<file path="src/rtl/tia_dl_bank.sv">
// rtl/tia_dl_bank.sv - maskable bank of sticky set-until-cleared latches
//
// Purpose:
//   WIDTH independent latches that set on a requested, enabled input and stay
//   set until reset or a synchronous clear.
//   Capture happens in two stages on the same clock:
//     - The sample stage registers the enabled request.
//     - The commit stage ORs that sample into the latch state.
//   A request present at edge n is therefore visible on out after edge n+1.
//   EDGE selects the capture mode: level capture, or rising-edge capture of each input.
//   A registered 2-bit read port returns one latch pair per address.
//
// Ports:
//   clk      in   1       clock, all state on posedge
//   r        in   1       asynchronous reset, active-high
//   clr      in   1       synchronous clear of latches and sample stage
//   in       in   WIDTH   per-channel set request
//   en       in   WIDTH   per-channel capture enable (1 = armed)
//   rd_addr  in   ADDR_W  selects latch pair {2a+1, 2a}
//   rd_data  out  2       registered read of the selected pair
//   out      out  WIDTH   latch state
//   any      out  1       OR of all latches, same cycle as out

module tia_dl_bank #(
  parameter int WIDTH  = 15,
  parameter int EDGE   = 0,
  parameter int ADDR_W = 3
) (
  input  logic              clk,
  input  logic              r,
  input  logic              clr,
  input  logic [WIDTH-1:0]  in,
  input  logic [WIDTH-1:0]  en,
  input  logic [ADDR_W-1:0] rd_addr,
  output logic [1:0]        rd_data,
  output logic [WIDTH-1:0]  out,
  output logic              any
);

  // Read space is always a whole number of pairs; bits above WIDTH read 0.
  localparam int PAD_W = 2 * (2 ** ADDR_W);

  logic [WIDTH-1:0] samp;
  logic [WIDTH-1:0] req;
  logic [PAD_W-1:0] out_pad;

  generate
    if (EDGE != 0) begin : g_edge
      // in_d clears on reset, so an input already high at reset release
      // is treated as a fresh rising edge.
      logic [WIDTH-1:0] in_d;

      // in_d keeps tracking the input through clr, so a held input does not
      // register as a new edge after a clear.
      always_ff @(posedge clk or posedge r) begin
        if (r) begin
          in_d <= '0;
        end else begin
          in_d <= in;
        end
      end

      assign req = in & ~in_d & en;
    end else begin : g_level
      assign req = in & en;
    end
  endgenerate

  // Clear beats set.
  // clr discards both the request sampled at the clr edge and the one
  // already waiting in samp.
  always_ff @(posedge clk or posedge r) begin
    if (r) begin
      samp <= '0;
      out  <= '0;
    end else if (clr) begin
      samp <= '0;
      out  <= '0;
    end else begin
      samp <= req;
      out  <= out | samp;
    end
  end

  always_comb begin
    out_pad              = '0;
    out_pad[WIDTH-1:0]   = out;
  end

  // The read port registers the current latch state, so it lags out by one cycle.
  always_ff @(posedge clk or posedge r) begin
    if (r) begin
      rd_data <= 2'b00;
    end else begin
      rd_data <= out_pad[{rd_addr, 1'b0} +: 2];
    end
  end

  assign any = |out;

endmodule
</file>
<file path="config.mk">
export PLATFORM = asap7
export DESIGN_NAME = tia_dl_bank
export DESIGN_NICKNAME = d
export VERILOG_FILES = /design/src/rtl/tia_dl_bank.sv
export SDC_FILE = /design/constraint.sdc
export NUM_CORES = 1
export LEC_CHECK = 0
export ABC_AREA = 1
export ABC_CLOCK_PERIOD_IN_PS = 160
export CAP_MARGIN = 15
export CORE_MARGIN = 1.2
export CORE_UTILIZATION = 60
export CORNER = BC
export CTS_BUF_LIST = BUFx2_ASAP7_75t_R
export CTS_CLUSTER_DIAMETER = 8
export DETAILED_ROUTE_END_ITERATION = 12
export DONT_BUFFER_PORTS = 1
export GPL_ROUTABILITY_DRIVEN = 0
export GPL_TIMING_DRIVEN = 1
export PLACE_DENSITY_LB_ADDON = 0.08
export SYNTH_ARGS = -nofsm -noshare
export SYNTH_HDL_FRONTEND = slang
export SYNTH_SLANG_ARGS = --single-unit
</file>
<file path="constraint.sdc">
# times in ps, capacitances in fF
create_clock -name clk -period 160 [get_ports clk]
set_clock_uncertainty 20 [all_clocks]
set_input_delay 24 -clock clk [delete_from_list [all_inputs] [get_ports clk]]
set_output_delay 24 -clock clk [all_outputs]
set_load 0.5 [all_outputs]
</file>
==> results of run 1 <==
## cell families after synthesis
kind of cell	Yosys count	synth area share
buffers and inverters	29	0.0866
AOI/OAI and AO/OA	28	0.159
other	1	0.00213
and+or+nand+nor	37	0.162
DFF	32	0.590
## synth_stat cells
master / count
DFFASRHQNx1: 32
INVx1: 21
AOI21x1: 20
AND3x1: 17
NAND2x1: 9
OAI21x1: 8
AND2x2: 4
BUFx6f: 4
NOR2x1: 4
AND4x1: 2
INVx2: 2
AND2x4: 1
BUFx3: 1
INVx3: 1
TIEHIx1: 1
## what timing repair did
item	CTS
hold buffers	101
endpoints found under the hold margin	64
gates cloned	0
setup buffers	15
pin swaps	1
endpoints found under the setup margin	1
## per-stage QoR
stage                     instance area [sq um]  TNS [ps]  cells  utilization
after floorplan                            21.9         0    158            -
after global placement                     22.5         0    196        0.688
after detailed placement                   22.5         0    196        0.688
after CTS                                  31.8     -12.3    320        0.970
==> results.md, run 1 <==
* Status: aborted with a tool error
* Stop stage: global routing
* Tool Error: [ERROR DPL-0033] detailed placement checks failed during check placement.
* Yosys warns at 1
* Clk buf depth at 2
* Initial Utilization at 0.627
* Largest net degree at the start of global routing at 33
* Clock Sinks at 32
* Place WS at 18.9 ps
* Leading cell types by total area after synthesis: DFFASRHQNx1 (59%), AOI21x1 (11%), AND3x1 (7.2%), OAI21x1 (4.5%), INVx1 (4.5%)
* Avg Synthesized Cell Area at 0.162 sq um
* IO Pins at 54
* Post-synth top area share at 0.590
* PortBufs at 0
* Post-synthesis register bit count at 32
* DIE WIDTH at 8.25 um
* Unique masters post-synth at 15
* H-tree depth at 2
* Detailed Place HPWL at 278 um
* Top cell type by total area after synthesis: DFFASRHQNx1
* Resized cells post-CTS at 0
* FP Rows at 21
* Register area share after synthesis at 0.590
* Chip height at 8.25 um
* Syn Std Cell Area at 20.5 sq um
* Root buffer selected by CTS: BUFx2
* Synth Instances at 127
* CTS Buf Count at 5
==> run 2: changes to the inputs <==
==> config.mk (replaced) <==
export PLATFORM = asap7
export DESIGN_NAME = tia_dl_bank
export DESIGN_NICKNAME = d
export VERILOG_FILES = /design/src/rtl/tia_dl_bank.sv
export SDC_FILE = /design/constraint.sdc
export NUM_CORES = 1
export LEC_CHECK = 0
export ABC_AREA = 1
export ABC_CLOCK_PERIOD_IN_PS = 160
export CAP_MARGIN = 15
export CORE_AREA = 1.2 1.2 9.3 9.5
export CORNER = BC
export DETAILED_ROUTE_END_ITERATION = 12
export DIE_AREA = 0 0 10.5 10.7
export DONT_BUFFER_PORTS = 1
export GPL_ROUTABILITY_DRIVEN = 0
export GPL_TIMING_DRIVEN = 1
export PLACE_DENSITY_LB_ADDON = 0.15
export SYNTH_ARGS = -nofsm -noshare
export SYNTH_HDL_FRONTEND = slang
export SYNTH_SLANG_ARGS = --single-unit
==> run 2 against run 1 <==
Net effect:
- the flow now finishes, with violations (negative hold slack, negative setup slack)
- area after synthesis unchanged
- synthesized cell count stayed put
==> results.md, run 2 <==
* Vias in the first global route at 1856
* Syn Std Cell Area at 20.5 sq um (unchanged)
* Register area share after synthesis at 0.590 (unchanged)
* DRT iter0 DRCs at 27
* Total Die Area at 112 sq um
* PortBufs at 0 (unchanged)
* Commonest non-fill, non-tap cells in the layout: BUFx2 (110), DFFASRHQNx1 (32), TIEHIx1 (32), BUFx3 (21), AOI21x1 (20)
* Layout area overhead at 61.0%
* Top cell type by total area after synthesis: DFFASRHQNx1 (unchanged)
* Final Hold Fails at 2
* Final std cells w/o fill at 345
* Slew margin rel. at 0.755
* Worst-path fanout max at 2
* Max Cap Viol at 0
* Ant. Diodes at 0
* Synth Instances at 127 (unchanged)
* IO Pins at 54 (unchanged)
* Detailed Place HPWL at 312 um (was 278 um)
* RSZ-0062 raised after global routing: true
* TritonCTS clock tree: built
* Post-synthesis register bit count at 32 (unchanged)
* Clk pwr share at 0.336
* Final setup violation count at 1
* # nets final at 320
* Failing checks: negative hold slack, negative setup slack
* Main synth FF type: DFFASRHQNx1 (unchanged)
* Worst-Margin Slew at 78.3 ps
* Initial Utilization at 0.315 (was 0.627)
* Synth cell count leaders: DFFASRHQNx1 (32), INVx1 (21), AOI21x1 (20) (unchanged)
* HP Class: input pin to asynchronous set/reset pin
* Total chip power at 0.000542 W
* Vias at 1732
* Chip height at 10.7 um (was 8.25 um)
* Period minus WS final at 172 ps
* First-pass GRT wire length at 836 um
* Reg clk slew, reported paths at 21 ps
* Crit Path Class: flip-flop to output port
* Worst-Skew Late Latency at 36 ps
* Psw at 0.000172 W
* Status: finished, violations left (was aborted with a tool error)
* H-tree depth at 2 (unchanged)
* Worst-case hold slack at -0.478 ps
* FP Rows at 30 (was 21)
* Peak supply drop at 0.00389 V
* Final Slew Violations at 0
* Most common cell in the synthesized netlist: DFFASRHQNx1 (unchanged)
* Worst setup SP type: flip-flop
* WP data required at 116 ps
* Pwr/cell area at 16400 nW/um^2
* CTS Buf Count at 5 (unchanged)
* P_leak at 16.0 nW
* Reg power frac at 0.398
* Clk buf depth at 2 (unchanged)
* Antenna-violating nets left at 0
* Clock Sinks at 32 (unchanged)
* DIE WIDTH at 10.5 um (was 8.25 um)
* R2R setup slack at 5 ps
* DR pass1 iterations at 2
* Net Sw Frac at 0.318
* Int Power at 0.000370 W
* Routed WL at 508 um
* WP data arrival at 128 ps
* Fmax at 5810 MHz
* Placed insts at 214 (was 196)
* Biggest registers after layout: out x15, samp x15, rd_data x2
* Unique masters post-synth at 15 (unchanged)
* Final worst-path cycle share at 1.07
* Avg Synthesized Cell Area at 0.162 sq um (unchanged)
* DR WL/cell at 1.47 um
* Root buffer selected by CTS: BUFx2 (unchanged)
* Largest net degree at the start of global routing at 33
* Post-synth top area share at 0.590 (unchanged)
* Core area at 65.2 sq um
* Total congestion overflow at 0
* Kind of end point of the critical path: output port
* Most common cell after layout, fill and taps aside: BUFx2
* Overall routing resource usage at 0.0602
* Yosys warns at 1 (unchanged)
* Setup ws final at -12.0 ps
* Leading cell types by total area after synthesis: DFFASRHQNx1 (59%), AOI21x1 (11%), AND3x1 (7.2%), OAI21x1 (4.5%), INVx1 (4.5%) (unchanged)
* Vias/cell at 5.02
* Combinational power share at 0.266
* Share of cells above drive strength 1 at 0.505
* Share of synthesized registers carrying an async set or reset at 1.00 (unchanged)
* DRC at 0
-- run 2: cell counts after synthesis --
Identical to the previous run, type by type.
-- run 2: kinds of logic (layout without fill, tap and decap cells) --
group           after synthesis  after routing  share of synthesized area
compound gates               28             28                      0.159
buf+inv                      29            156                     0.0866
flops                        32             32                      0.590
other cells                   1             32                    0.00213
simple gates                 37             37                      0.162
-- run 2: timing repair --
action | in CTS | in global routing
hold endpoints to repair | 64 | 2
setup endpoints to repair | 1 | 7
pin swaps | 1 | 4
gates resized for setup | 0 | 5
setup buffers | 15 | 6
hold buffers | 101 | 2
-- run 2: path summary, 6_finish.rpt --
path | from | end | depth (start not counted)
min reg2reg | samp[2] | out[2] | 1
min | r | samp[2] | 4
min in group clk | clr | out[14] | 3
max | out[0] | any | 3
max reg2reg | out[14] | rd_data[0] | 7
max in group asynchronous | r | samp[12] | 4
-- run 2: final cells by class --
| type | instances | area (sq um) |
|---|---|---|
| fillers | 373 | 32.1 |
| flip-flops and latches | 32 | 12.1 |
| repair buffers | 124 | 9.35 |
| multi-input cells | 65 | 6.59 |
| well taps | 60 | 1.75 |
| tie cells | 32 | 1.40 |
| inverters | 24 | 1.18 |
| clock buffers | 8 | 0.685 |
-- run 2: per-layer routing --
| layer | share of wire | wire (um) | vias up | global-route usage |
|---|---|---|---|---|
| M6 | 0 | 0 | 0 | 0 |
| M3 | 0.52 | 266 | 85 | 0.135 |
| M2 | 0.33 | 169 | 932 | 0.104 |
| M4 | 0.081 | 41 | 34 | 0.0294 |
| M1 | - | - | 681 | - |
| M5 | 0.061 | 31 | 0 | 0.0235 |
| M7 | 0 | 0 | - | 0 |
-- run 2: power groups by stage --
stage          Sequential [W]  Combinational, W  Clock (W)
2_1_floorplan        0.000225         0.0000688          0
3_3_place_gp         0.000227         0.0000628          0
3_5_place_dp         0.000227         0.0000631          0
4_1_cts              0.000216          0.000138   0.000185
5_1_grt              0.000216          0.000152   0.000195
6_report             0.000216          0.000144   0.000182
-- run 2: through the flow --
step / util / setup slack [ps] / area (sq um) / TNS, ps / hold WS [ps]
after floorplan: - / 22.9 / 21.9 / 0 / 3.33
after global placement: 0.354 / 19.6 / 23.1 / 0 / 0.490
after detailed placement: 0.354 / 17.6 / 23.1 / 0 / 1.02
after CTS: 0.498 / -13.5 / 32.4 / -13.5 / -2.12
after global routing: 0.508 / -18.8 / 33.1 / -18.9 / 0.0840
final: 0.508 / -12.0 / 33.1 / -12.0 / -0.478
-- run 2: worst max-delay path, stage by stage (launching register included) --
cell	delay, ps
DFFASRHQNx1	46
AND4x1	23
AND2x2	16
NAND2x1	7
(Power assumes the default switching activity.)
==> run 3: changes to the inputs <==
--- a/config.mk
+++ b/config.mk
@@ -16,6 +16,7 @@
 export GPL_ROUTABILITY_DRIVEN = 0
 export GPL_TIMING_DRIVEN = 1
 export PLACE_DENSITY_LB_ADDON = 0.15
+export RECOVER_POWER = 25
 export SYNTH_ARGS = -nofsm -noshare
 export SYNTH_HDL_FRONTEND = slang
 export SYNTH_SLANG_ARGS = --single-unit
==> run 3 against run 2 <==
Net effect:
- the run ends with negative setup slack unresolved
- combinational power about the same
- non-clock buffer count did not move
- routed wire length is the same
- critical endpoint unchanged
- largest cell class unchanged
- highest routed layer unchanged
==> results.md, run 3 (same netlist as run 2, synthesis figures left out) <==
* Status: finished, violations left (unchanged)
* Failing checks: negative setup slack (was negative hold slack, negative setup slack)
* Slew margin rel. at 0.660 (was 0.755)
* P_leak at 15.9 nW (was 16.0 nW)
* Biggest registers after layout: out x15, samp x15, rd_data x2 (unchanged)
* Antenna-violating nets left at 0 (unchanged)
* DIE WIDTH at 10.5 um (unchanged)
* Most common cell after layout, fill and taps aside: BUFx2 (unchanged)
* Period minus WS final at 172 ps (unchanged)
* R2R setup slack at 5 ps (about the same)
* Reg2reg path depth at 7 (unchanged)
* R2r startpoint: out[14] (unchanged)
* WP data required at 116 ps (about the same)
* TritonCTS clock tree: built (unchanged)
* FP Rows at 30 (unchanged)
* Total Die Area at 112 sq um (unchanged)
* Max Cap Viol at 0 (unchanged)
* RSZ-0062 raised after global routing: true (unchanged)
* Total congestion overflow at 0 (unchanged)
* Largest net degree at the start of global routing at 33 (unchanged)
* Wl on M2 at 169 um (unchanged)
* Ant. Diodes at 0 (unchanged)
* Worst-Skew Late Latency at 36 ps (about the same)
* Routed WL at 508 um (unchanged)
* DR pass1 iterations at 2 (unchanged)
* Worst-Margin Slew at 109 ps (was 78.3 ps)
* Root buffer selected by CTS: BUFx2 (unchanged)
* DRT iter0 DRCs at 27 (unchanged)
* Vias/cell at 5.02 (unchanged)
* Vias at 1732 (unchanged)
* Crit Path Class: flip-flop to output port (unchanged)
* # fillers at 372 (was 373)
* DRC at 0 (unchanged)
* HP Class: input pin to flip-flop (was input pin to asynchronous set/reset pin)
* Overall routing resource usage at 0.0602 (unchanged)
* Detailed Place HPWL at 312 um (unchanged)
* Core area at 65.2 sq um (unchanged)
* Pwr/cell area at 16400 nW/um^2 (about the same)
* Worst-case hold slack at 4.73 ps (was -0.478 ps)
* Clk buf depth at 2 (unchanged)
* Layout area overhead at 61.0% (about the same)
* CTS Buf Count at 5 (unchanged)
* IO Pins at 54 (unchanged)
* Setup ws final at -12.0 ps (unchanged)
* Peak supply drop at 0.00389 V (about the same)
* Commonest non-fill, non-tap cells in the layout: BUFx2 (111), DFFASRHQNx1 (32), TIEHIx1 (32), AOI21x1 (20), BUFx3 (20) (was BUFx2 (110), DFFASRHQNx1 (32), TIEHIx1 (32), BUFx3 (21), AOI21x1 (20))
* Start point of the critical path: out[0] (unchanged)
* M4 wire length at 41 um (unchanged)
* Place WS at 17.6 ps (unchanged)
* Reg clk slew, reported paths at 20 ps (was 21 ps)
* Total chip power at 0.000542 W (about the same)
* First-pass GRT wire length at 836 um (unchanged)
* Util after Layout at 0.507 (was 0.508)
* Worst R2R End: rd_data[0] (unchanged)
* Fmax at 5810 MHz (unchanged)
* Vias in the first global route at 1856 (unchanged)
* Initial Utilization at 0.315 (unchanged)
* Worst-path fanout max at 2 (unchanged)
* Final Hold Fails at 0 (was 2)
* Final worst-path cycle share at 1.07 (unchanged)
* Final Slew Violations at 0 (unchanged)
* DR WL/cell at 1.47 um (unchanged)
* WP data arrival at 128 ps (about the same)
* PortBufs at 0 (unchanged)
* H-tree depth at 2 (unchanged)
* M3 routed WL at 266 um (unchanged)
* Chip height at 10.7 um (unchanged)
* # nets final at 320 (unchanged)
* Kind of end point of the critical path: output port (unchanged)
* Share of cells above drive strength 1 at 0.505 (unchanged)
* Worst setup SP type: flip-flop (unchanged)
* Crit path to: any (unchanged)
* Final setup violation count at 1 (unchanged)
* Clock Sinks at 32 (unchanged)
==> run 3: worst max-delay path, cell delays in order, from the launching register on <==
cell	delay [ps]
DFFASRHQNx1	46
AND4x1	23
AND2x2	16
NAND2x1	7
==> run 3: per-layer routing <==
| metal | GRT usage | vias up | part of all wire |
|---|---|---|---|
| M7 | 0 | - | 0 |
| M6 | 0 | 0 | 0 |
| M5 | 0.0235 | 0 | 0.061 |
| M4 | 0.0294 | 34 | 0.081 |
| M3 | 0.135 | 85 | 0.52 |
| M2 | 0.104 | 932 | 0.33 |
| M1 | - | 681 | - |
==> run 3: power by group <==
group	total (W)	switching (W)	internal, W
Combinational	0.000144	0.0000682	0.0000760
Clock	0.000182	0.0000962	0.0000858
Sequential	0.000216	0.00000779	0.000208
==> run 3: worst min-delay path by stage <==
| stage | to | from | slack [ps] | cells past startpoint |
|---|---|---|---|---|
| floorplan | samp[10] | in[10] | 3 | 1 |
| global placement | out[1] | clr | 0.5 | 1 |
| detailed placement | out[2] | clr | 1 | 1 |
| CTS | samp[8] | en[8] | -2 | 4 |
| global route | out[2] | clr | 4 | 3 |
| finish | out[14] | clr | 5 | 3 |
==> run 3: stage by stage <==
| stage | std cells | area [sq um] | setup TNS [ps] |
|---|---|---|---|
| 2_1_floorplan | 158 | 21.9 | 0 |
| 5_1_grt | 345 | 33.1 | -18.9 |
| 3_3_place_gp | 214 | 23.1 | 0 |
| 3_5_place_dp | 214 | 23.1 | 0 |
| 4_1_cts | 338 | 32.4 | -13.5 |
| 6_report | 345 | 33.1 | -12.0 |
==> run 3: layout make-up <==
type | instances | area [sq um] | area share
Tie cell | 32 | 1.40 | 0.0423
Multi-Input combinational cell | 65 | 6.59 | 0.199
Inverter | 24 | 1.18 | 0.0357
Sequential cell | 32 | 12.1 | 0.367
Clock buffer | 8 | 0.685 | 0.0207
Tap cell | 60 | 1.75 | 0.0529
Timing Repair Buffer | 124 | 9.33 | 0.282
==> run 3: what timing repair did <==
action / in CTS / in global routing
setup endpoints to repair: 1 / 7
hold endpoints to repair: 64 / 2
cloned: 0 / 0
resized for setup: 0 / 5
hold buffers: 101 / 2
pin swaps: 1 / 4
setup buffers: 15 / 6
